**src/rtl/state_report.sv**
```systemverilog
// state_report: snapshots the AWG control fields on request and streams them
// as an ASCII frame "f<s><f><a><p>" [CR LF] over a valid/ready byte interface.
//
// Ports:
//   clk, rst            clock; async active-high reset
//   report_req          one-cycle request to send a frame
//   state[4:0]          waveform select field
//   state_freq[7:0]     frequency field
//   state_amp[7:0]      amplitude field
//   state_phase[7:0]    phase field
//   tx_data[7:0]        current frame byte
//   tx_valid, tx_ready  byte stream handshake
//   busy                frame in progress
//   done                one-cycle pulse after the last byte is accepted
//   range_err           with done: some field in the frame was > 9
//
// Build option: define STATE_REPORT_CRLF_EN to terminate frames with CR LF.
module state_report (
  input  logic       clk,
  input  logic       rst,
  input  logic       report_req,
  input  logic [4:0] state,
  input  logic [7:0] state_freq,
  input  logic [7:0] state_amp,
  input  logic [7:0] state_phase,
  output logic [7:0] tx_data,
  output logic       tx_valid,
  input  logic       tx_ready,
  output logic       busy,
  output logic       done,
  output logic       range_err
);

  localparam logic [7:0] HEADER   = 8'h66;
  localparam logic [7:0] BAD_CHAR = 8'h3F;
  localparam logic [7:0] CR       = 8'h0D;
  localparam logic [7:0] LF       = 8'h0A;

`ifdef STATE_REPORT_CRLF_EN
  localparam logic [2:0] LAST_IDX = 3'd6;
`else
  localparam logic [2:0] LAST_IDX = 3'd4;
`endif

  typedef enum logic [1:0] {
    IDLE,
    SEND,
    DONE
  } fsm_t;

  fsm_t       fsm_q, fsm_d;
  logic [2:0] idx_q, idx_d;
  logic       pend_q, pend_d;
  logic       err_q, err_d;
  logic       load;
  logic       new_err;
  logic [7:0] frame_byte;

  logic [4:0] snap_state_q;
  logic [7:0] snap_freq_q;
  logic [7:0] snap_amp_q;
  logic [7:0] snap_phase_q;

  function automatic logic bad(input logic [7:0] v);
    return v > 8'd9;
  endfunction

  function automatic logic [7:0] enc(input logic [7:0] v);
    if (bad(v))
      return BAD_CHAR;
    return 8'h30 + {4'h0, v[3:0]};
  endfunction

  // The whole width is compared, so e.g. 16 or 19 report '?'.
  assign new_err = bad({3'b000, state}) | bad(state_freq) |
                   bad(state_amp) | bad(state_phase);

  always_comb begin
    frame_byte = 8'h00;
    case (idx_q)
      3'd0:    frame_byte = HEADER;
      3'd1:    frame_byte = enc({3'b000, snap_state_q});
      3'd2:    frame_byte = enc(snap_freq_q);
      3'd3:    frame_byte = enc(snap_amp_q);
      3'd4:    frame_byte = enc(snap_phase_q);
      3'd5:    frame_byte = CR;
      3'd6:    frame_byte = LF;
      default: frame_byte = 8'h00;
    endcase
  end

  always_comb begin
    fsm_d     = fsm_q;
    idx_d     = idx_q;
    pend_d    = pend_q;
    err_d     = err_q;
    load      = 1'b0;
    tx_valid  = 1'b0;
    tx_data   = 8'h00;
    busy      = (fsm_q != IDLE);
    done      = 1'b0;
    range_err = 1'b0;
    unique case (fsm_q)
      IDLE: begin
        if (report_req)
          load = 1'b1;
      end
      SEND: begin
        tx_valid = 1'b1;
        tx_data  = frame_byte;
        if (report_req)
          pend_d = 1'b1;
        if (tx_ready) begin
          if (idx_q == LAST_IDX)
            fsm_d = DONE;
          else
            idx_d = idx_q + 3'd1;
        end
      end
      DONE: begin
        done      = 1'b1;
        range_err = err_q;
        // A request landing in this cycle is treated as pending.
        if (pend_q || report_req)
          load = 1'b1;
        else
          fsm_d = IDLE;
      end
      default: fsm_d = IDLE;
    endcase
    if (load) begin
      fsm_d  = SEND;
      idx_d  = 3'd0;
      pend_d = 1'b0;
      err_d  = new_err;
    end
  end

  always_ff @(posedge clk or posedge rst) begin
    if (rst) begin
      fsm_q        <= IDLE;
      idx_q        <= 3'd0;
      pend_q       <= 1'b0;
      err_q        <= 1'b0;
      snap_state_q <= 5'd0;
      snap_freq_q  <= 8'd0;
      snap_amp_q   <= 8'd0;
      snap_phase_q <= 8'd0;
    end else begin
      fsm_q  <= fsm_d;
      idx_q  <= idx_d;
      pend_q <= pend_d;
      err_q  <= err_d;
      if (load) begin
        snap_state_q <= state;
        snap_freq_q  <= state_freq;
        snap_amp_q   <= state_amp;
        snap_phase_q <= state_phase;
      end
    end
  end

endmodule

```
**config.mk**
```make
export PLATFORM = ihp-sg13g2
export DESIGN_NAME = state_report
export DESIGN_NICKNAME = d
export VERILOG_FILES = /design/src/rtl/state_report.sv
export SDC_FILE = /design/constraint.sdc
export NUM_CORES = 1
export LEC_CHECK = 0
export ABC_AREA = 1
export BUFFER_PORTS_ARGS = -buffer_cell sg13g2_buf_2
export CAP_MARGIN = 10
export CORE_MARGIN = 20
export CORE_UTILIZATION = 44
export DETAILED_ROUTE_END_ITERATION = 8
export PLACE_DENSITY = 0.67
export SYNTH_ARGS = -nofsm -noshare
export SYNTH_HDL_FRONTEND = slang
export SYNTH_SLANG_ARGS = --single-unit
```
**constraint.sdc**
```tcl
create_clock -name clk -period 1.8 [get_ports clk]
set_clock_uncertainty 0.05 [all_clocks]
set_input_delay 0.36 -clock clk [delete_from_list [all_inputs] [get_ports clk]]
set_output_delay 0.36 -clock clk [all_outputs]
set_load 0.01 [all_outputs]
```
==> key figures, run 1 <==
Status
  – Outcome: finished clean

STA
  – Final Cycle Share: 92.8%
  – Setup violations, final: 0
  – Max Transition Viols Final: 0
  – Setup_tns: 0 ns
  – Slew Limit Headroom: about nine tenths
  – RSZ-0062 raised after global routing: no
  – Min cycle time layout: between 1.5 and 2 ns
  – Final hold viol count: 0
  – Slew @ Worst Pin: 0.252 ns
  – Max Freq: 599 MHz
  – Max-fanout violation count: 0

Routing
  – Total number of vias: 1653
  – Metal2 WL: 3240 um
  – WL/cell: between 20 and 25 um
  – Drt drc: 0
  – Antenna-violating nets left: 0
  – Metal4 wire length: 74 um
  – Vias/cell: 5.33
  – Aggregate routed wire length: 6390 um
  – First drt pass iteration count: 4
  – Metal3 WL: 3080 um
  – Iteration-0 DRC Markers: 73

Synthesis
  – Synthesis-stage register bit count: 36
  – Post-Syn Area per Cell: 14.1 um^2
  – Synth Warn #: 1
  – Post-Syn Nets: ~280
  – Distinct cells, synth: 24
  – Post-Syn Area: 3480 um^2
  – Synth Instances: 246
  – Seq/Total Area, Yosys: 50.7%

Floorplan
  – N_taps: 0
  – Io pins: 45
  – Core area: 7340 um^2
  – Die span in x: 129 um
  – Row cnt: 22
  – Initial Utilization: 47.4%
  – Die ar.: 16600 um^2
  – Die H: 129 um

Pwr
  – Sw frac: 29.2%
  – Sw Pwr: 0.000904 W
  – Logic pwr share: about a third
  – Peak supply drop: 7.15 mV
  – Int Power: 0.00219 W
  – Clock share of power: between 10% and 20%
  – Power Dens Cells: 761 nW/um^2
  – Seq pwr share: 55.8%
  – P_leak: 218 nW

Critical path
  – Crit path largest cell delay: 0.26 ns
  – Slowest CP cell: dfrbpq_1
  – CP arrival: 1.26 ns
  – FF-to-FF Start: fsm_q[1]
  – Crit Path Max Fanout: 6
  – Setup CP Type: reg2out
  – Critical path's top delay family: simple AND/OR/NAND/NOR gates
  – Worst Setup Start Kind: register
  – Critical Path RT: 1.39 ns
  – Crit end category: output pin
  – Cells along the critical path: inv_1, nor3_1, inv_1, nor2_1, a21oi_1, a21oi_1, buf_2
  – CP startpoint: idx_q[0]
  – Buffers & Inverters on Critical Path: 3

Clocking
  – Clock Latency Late Sink: 0.23 ns
  – CTS tree: done
  – CTS resizes: 0
  – Inserted Clock Buffers: 9
  – Clock Tree Buf Depth: 2
  – CTS Root Cell: buf_4
  – Worst-path clk slew: 0.05 ns
  – Clk sink count: 36
  – Hold buffer count at cts: 0
  – Post-CTS Setup Bufs: 0
  – H-tree levels: 3

GRT
  – Antenna violations before repair: 0
  – Final global-route overflow total: 0
  – Overall routing resource usage: 5.79%
  – Largest net degree at the start of global routing: 9
  – Vias in the first global route: about 1800
  – First-pass GRT wire length: 10400 um

Place
  – GPL Wtd Cong: 0.511
  – Post-DP HPWL: 5290 um
  – Port bufs: 43

Cells and area
  – Nets: roughly 340
  – Commonest non-fill, non-tap cell in the layout: buf_2
  – Number of diodes: 0
  – Layout cell share with drive strength beyond 1: 20.6%
  – Most frequent cells in the layout: 47 x buf_2, 46 x nand2_1, 40 x inv_1
  – P&R area growth vs syn: 16.8%
  – Fin util: 55.3%
  – Layout filler cell count: roughly 450

Run
  – Max-cap violations: 0

Hold path
  – Worst hold path startpoint: snap_phase_q[6]
  – Hold Path Class: reg2reg
[layout make-up]
| type | count | area (um^2) | share of cell area (%) |
|---|---|---|---|
| timing repair buffer | 58 | 506 | 12.5 |
| clock buffer | 9 | 131 | 3.21 |
| inverter | 39 | 225 | 5.54 |
| clock inverter | 4 | 21.8 | 0.536 |
| sequential | 36 | 1760 | 43.4 |
| tie | 1 | 7.26 | 0.179 |
| multi-input combinational | 163 | 1410 | 34.7 |
[tightest hold or removal path: cells and delay by family (launching register included)]
family           cells  cell delay (ns)
AO/OA/AOI/OAI        1             0.04
AND/OR/NAND/NOR      1             0.04
flip-flops           1             0.18
[routing by layer]
layer,global-route usage [%],share of wire (%),vias to the layer above
Metal2,13.1,51,710
Metal5,0,0,-
Metal3,10.3,48,12
Metal4,0,1.2,0
Metal1,-,-,931
[through the flow]
stage / setup WS (ns) / cells / hold slack, ns / instance area, um^2 / total power, W
2_1_floorplan: 0.557 / 246 / 0.217 / 3480 / 0.00241
3_3_place_gp: 0.387 / 297 / 0.232 / 3910 / 0.00273
3_5_place_dp: 0.357 / 297 / 0.232 / 3910 / 0.00275
4_1_cts: 0.112 / 310 / 0.244 / 4060 / 0.00312
5_1_grt: 0.0178 / 310 / 0.251 / 4060 / 0.00332
6_report: 0.130 / 310 / 0.241 / 4060 / 0.00309
[state kept, by name (all words and copies together) (netlist names)]
| signal | count |
|---|---|
| snap_freq_q | 8 |
| pend_q | 1 |
| snap_phase_q | 8 |
| idx_q | 3 |
| fsm_q | 2 |
| snap_state_q | 5 |
| err_q | 1 |
| snap_amp_q | 8 |
[cells in the mapped netlist]
cell type  count  area [um^2]
nand4_1        2         21.8
nor2b_1        7         63.5
o21ai_1       27          245
dfrbpq_1      36         1760
buf_2          4         36.3
mux2_1         5         90.7
nor2_2         2         21.8
nand3_1        3         27.2
nor3_1         9         81.6
tielo          1         7.26
nand2_1       46          334
inv_4          2         21.8
a21oi_1       18          163
buf_1          1         7.26
a22oi_1        1         10.8
inv_1         36          196
buf_4          2         29.0
nor3_2         2         32.7
nand2b_1       3         27.2
nand2_2        1         10.9
a21o_1         1         12.7
and2_1         3         27.2
inv_2          1         7.26
nor2_1        33          240
[kinds of logic after synthesis]
group | Yosys count | share of synthesized area [%]
AOI/OAI and AO/OA | 47 | 12.4
buffers and inverters | 46 | 8.56
DFF | 36 | 50.7
muxes | 5 | 2.61
other | 1 | 0.209
and+or+nand+nor | 111 | 25.5
[final timing paths]
path                       slack [ns]  cells after the start         endpoint
max reg2reg                      0.70                      6  snap_phase_q[0]
min in group asynchronous        0.45                      2  snap_phase_q[3]
min                              0.24                      2  snap_phase_q[6]
max in group asynchronous        0.88                      4   snap_freq_q[1]
min reg2reg                      0.24                      2  snap_phase_q[6]
max                              0.13                      7       tx_data[1]
[power groups by stage]
stage | clock (W) | sequential (W) | combinational, W
after floorplan | 0 | 0.00170 | 0.000711
after global placement | 0 | 0.00174 | 0.000988
after detailed placement | 0 | 0.00174 | 0.00100
after CTS | 0.000382 | 0.00173 | 0.00101
after global routing | 0.000416 | 0.00176 | 0.00114
final | 0.000371 | 0.00173 | 0.000996
(Power assumes the default switching activity.)
==> run 2: changes to the inputs <==
ABC_AREA = unset   (was 1)
MAX_ROUTING_LAYER = Metal4   (was unset)
PLACE_DENSITY = 0.68   (was 0.67)
==> run 2 against run 1 <==
Hold slack better by 0.0065 ns. Highest routed layer unchanged. Critical path depth is 2 lower. Wire length fell by 0.75%. First-iteration DRC count shrank 21%. Synthesized area down 1.8%. Largest power group unchanged. Power down 1.6%. Synthesized cell count down 28%.
==> key figures, run 2 <==
STA
  – Setup violations, final: 0
  – Final hold viol count: 0
  – Slew Limit Headroom: 90.2%
  – Final Cycle Share: 88.0%
  – Max Transition Viols Final: 0
  – Max Freq: 632 MHz
  – Setup_tns: 0 ns
  – RSZ-0062 raised after global routing: no
  – Max-fanout violation count: 0
  – Min cycle time layout: 1.58 ns
  – Slew @ Worst Pin: about 0.25 ns
  – Final worst setup slack: around 0.22 ns

Synthesis
  – Yosys top cell by area: dfrbpq_1
  – Post-Syn Nets: 210
  – Post-Syn Area per Cell: 19.3 um^2
  – Synth Instances: 177
  – Top-count cell post-synth: dfrbpq_1
  – Post-Syn Area: 3420 um^2
  – Synth Warn #: 1
  – Top cells by count, synth: 36 x dfrbpq_1, 28 x mux2_1, 17 x a21oi_1
  – Top_reg_cell synth: dfrbpq_1
  – Synth top area share: 51.6%
  – Synth top area cells: dfrbpq_1 52%, mux2_1 15%, a21oi_1 4.5%
  – Synthesis-stage register bit count: 36
  – Seq/Total Area, Yosys: between 50% and 60%
  – Distinct cells, synth: 31

Clocking
  – Worst-path clk slew: 0.04 ns
  – Clock Tree Buf Depth: 2
  – CTS tree: done
  – CTS resizes: 0
  – H-tree levels: 3
  – Hold buffer count at cts: 0
  – Inserted Clock Buffers: 9
  – Clock Latency Late Sink: 0.23 ns
  – Post-CTS Setup Bufs: 0
  – Clk sink count: 36
  – CTS Root Cell: buf_4

Critical path
  – Reg2reg end: snap_amp_q[6]
  – Critical path's top delay family: simple AND/OR/NAND/NOR gates
  – Slowest CP cell: nor4_2
  – Cells along the critical path: nor4_2, nand3_1, a221oi_1, nor2_1, buf_2
  – Critical Path RT: 1.39 ns
  – R2R cell count: 5
  – Crit end category: output pin
  – FF-to-FF Start: fsm_q[1]
  – Crit Path Max Fanout: 4
  – Setup CP Type: reg2out
  – Worst Setup Start Kind: register
  – CP arrival: 1.17 ns
  – CP startpoint: snap_freq_q[7]
  – Buffers & Inverters on Critical Path: 1
  – Flop2flop setup slack: 0.68 ns
  – Crit path largest cell delay: 0.25 ns

Routing
  – Metal3 WL: roughly 3200 um
  – Metal2 WL: 3100 um
  – Vias/cell: 6.07
  – Antenna-violating nets left: 0
  – Total number of vias: around 1500
  – Drt drc: 0
  – Metal4 wire length: 72 um
  – First drt pass iteration count: 4
  – Iteration-0 DRC Markers: 58
  – Aggregate routed wire length: 6350 um
  – WL/cell: 26.2 um

Run
  – Max-cap violations: 0

Floorplan
  – Initial Utilization: a little under half
  – Row cnt: 22
  – Die span in x: 128 um
  – Die H: 128 um
  – Die ar.: about 16000 um^2
  – N_taps: 0
  – Core area: around 7300 um^2
  – Io pins: 45

Hold path
  – Worst hold path startpoint: state_phase[3]
  – Hold path cells: 3
  – Hold Path Class: in2reg
  – Hold Path Sink: snap_phase_q[3]

Place
  – GPL Wtd Cong: roughly 0.65
  – Post-DP HPWL: between 5000 and 6000 um
  – Port bufs: 43
  – Place WS: 0.470 ns
  – Cells after DPL: roughly 230

Pwr
  – Sw frac: 26.0%
  – Power Dens Cells: 776 nW/um^2
  – Clock share of power: 12.6%
  – Seq pwr share: 59.3%
  – Final total power: 0.00304 W
  – P_leak: 233 nW
  – Sw Pwr: between 0.0007 and 0.0008 W
  – Int Power: 0.00225 W
  – Logic pwr share: 28.1%
  – Peak supply drop: 5.80 mV

Cells and area
  – Finished Layout Cells: 242
  – Biggest regs: snap_amp_q x8, snap_freq_q x8, snap_phase_q x8
  – Nets: 273
  – Number of diodes: 0
  – Fin util: between 50% and 60%
  – Most frequent cells in the layout: 45 x buf_2, 36 x dfrbpq_1, 28 x mux2_1
  – P&R area growth vs syn: 14.9%
  – Layout cell share with drive strength beyond 1: around 25%
  – Commonest non-fill, non-tap cell in the layout: buf_2

GRT
  – Antenna violations before repair: 0
  – Final global-route overflow total: 0
  – Largest net degree at the start of global routing: 9
  – GR Layer Usage Metal2: 13.6%
  – Overall routing resource usage: 8.15%
  – Vias in the first global route: 1594
  – Metal4 GRT Util: 0%
  – First-pass GRT wire length: 10200 um
  – Metal3 Use GR: between 10% and 20%
  – Gr busiest metal: Metal2

Status
  – Outcome: finished clean
==> run 2: cell types whose count changed in the layout (fill, tap and decap cells not counted), sizes merged, moves of 3 or more <==
cell and delta:
nand2 -38, inv -31, mux2 +23, nor2 -20, o21ai -11, nor2b -6, nor4 +5, a22oi +3
nand3b +3, nor3 -3
==> run 2: worst min-delay path, stage by stage <==
cell and delay [ns]:
buf_2 0.06, nand2_1 0.03, o21ai_1 0.04
==> run 2: metrics by stage <==
| step | area [um^2] | hold WS, ns |
|---|---|---|
| after floorplan | 3420 | 0.221 |
| after global placement | 3770 | 0.234 |
| after detailed placement | 3770 | 0.239 |
| after CTS | 3920 | 0.242 |
| after global routing | 3920 | 0.239 |
| final | 3920 | 0.247 |
==> run 2: cells by family (layout without fill, tap and decap cells) <==
| family | after synthesis | count (layout) | synth area share, % |
|---|---|---|---|
| xor+xnor | 2 | 2 | 0.850 |
| other cells | 1 | 1 | 0.212 |
| compound gates | 40 | 40 | 11.3 |
| simple gates | 54 | 54 | 15.1 |
| buf+inv | 16 | 81 | 6.11 |
| mux | 28 | 28 | 14.9 |
| flops | 36 | 36 | 51.6 |
==> run 2: power by group through the flow <==
stage	Sequential, W	Clock (W)	Combinational, W
after global routing	0.00185	0.000429	0.000947
after CTS	0.00181	0.000391	0.000863
after global placement	0.00182	0	0.000854
final	0.00181	0.000382	0.000856
after floorplan	0.00175	0	0.000678
after detailed placement	0.00183	0	0.000854
==> run 2: per-layer routing <==
metal	vias up	share of wire, %
Metal1	786	-
Metal3	10	50
Metal4	0	1.1
Metal2	673	49
Metal5	-	0
==> run 2: how the worst max path moves through the flow <==
| stage | to | slack (ns) | depth (start not counted) |
|---|---|---|---|
| floorplan | err_q | 0.56 | 1 |
| global placement | tx_data[1] | 0.49 | 6 |
| detailed placement | tx_data[1] | 0.47 | 6 |
| CTS | tx_data[1] | 0.21 | 6 |
| global route | tx_data[1] | 0.11 | 6 |
| finish | tx_data[1] | 0.22 | 5 |
==> run 2: final cells by class <==
| type | instances | area, um^2 |
|---|---|---|
| clock buffer | 9 | 131 |
| fill | 409 | 3380 |
| multi-input combinational | 124 | 1440 |
| tie | 1 | 7.26 |
| timing repair buffer | 60 | 517 |
| clock inverter | 4 | 21.8 |
| sequential | 36 | 1760 |
| inverter | 8 | 47.2 |
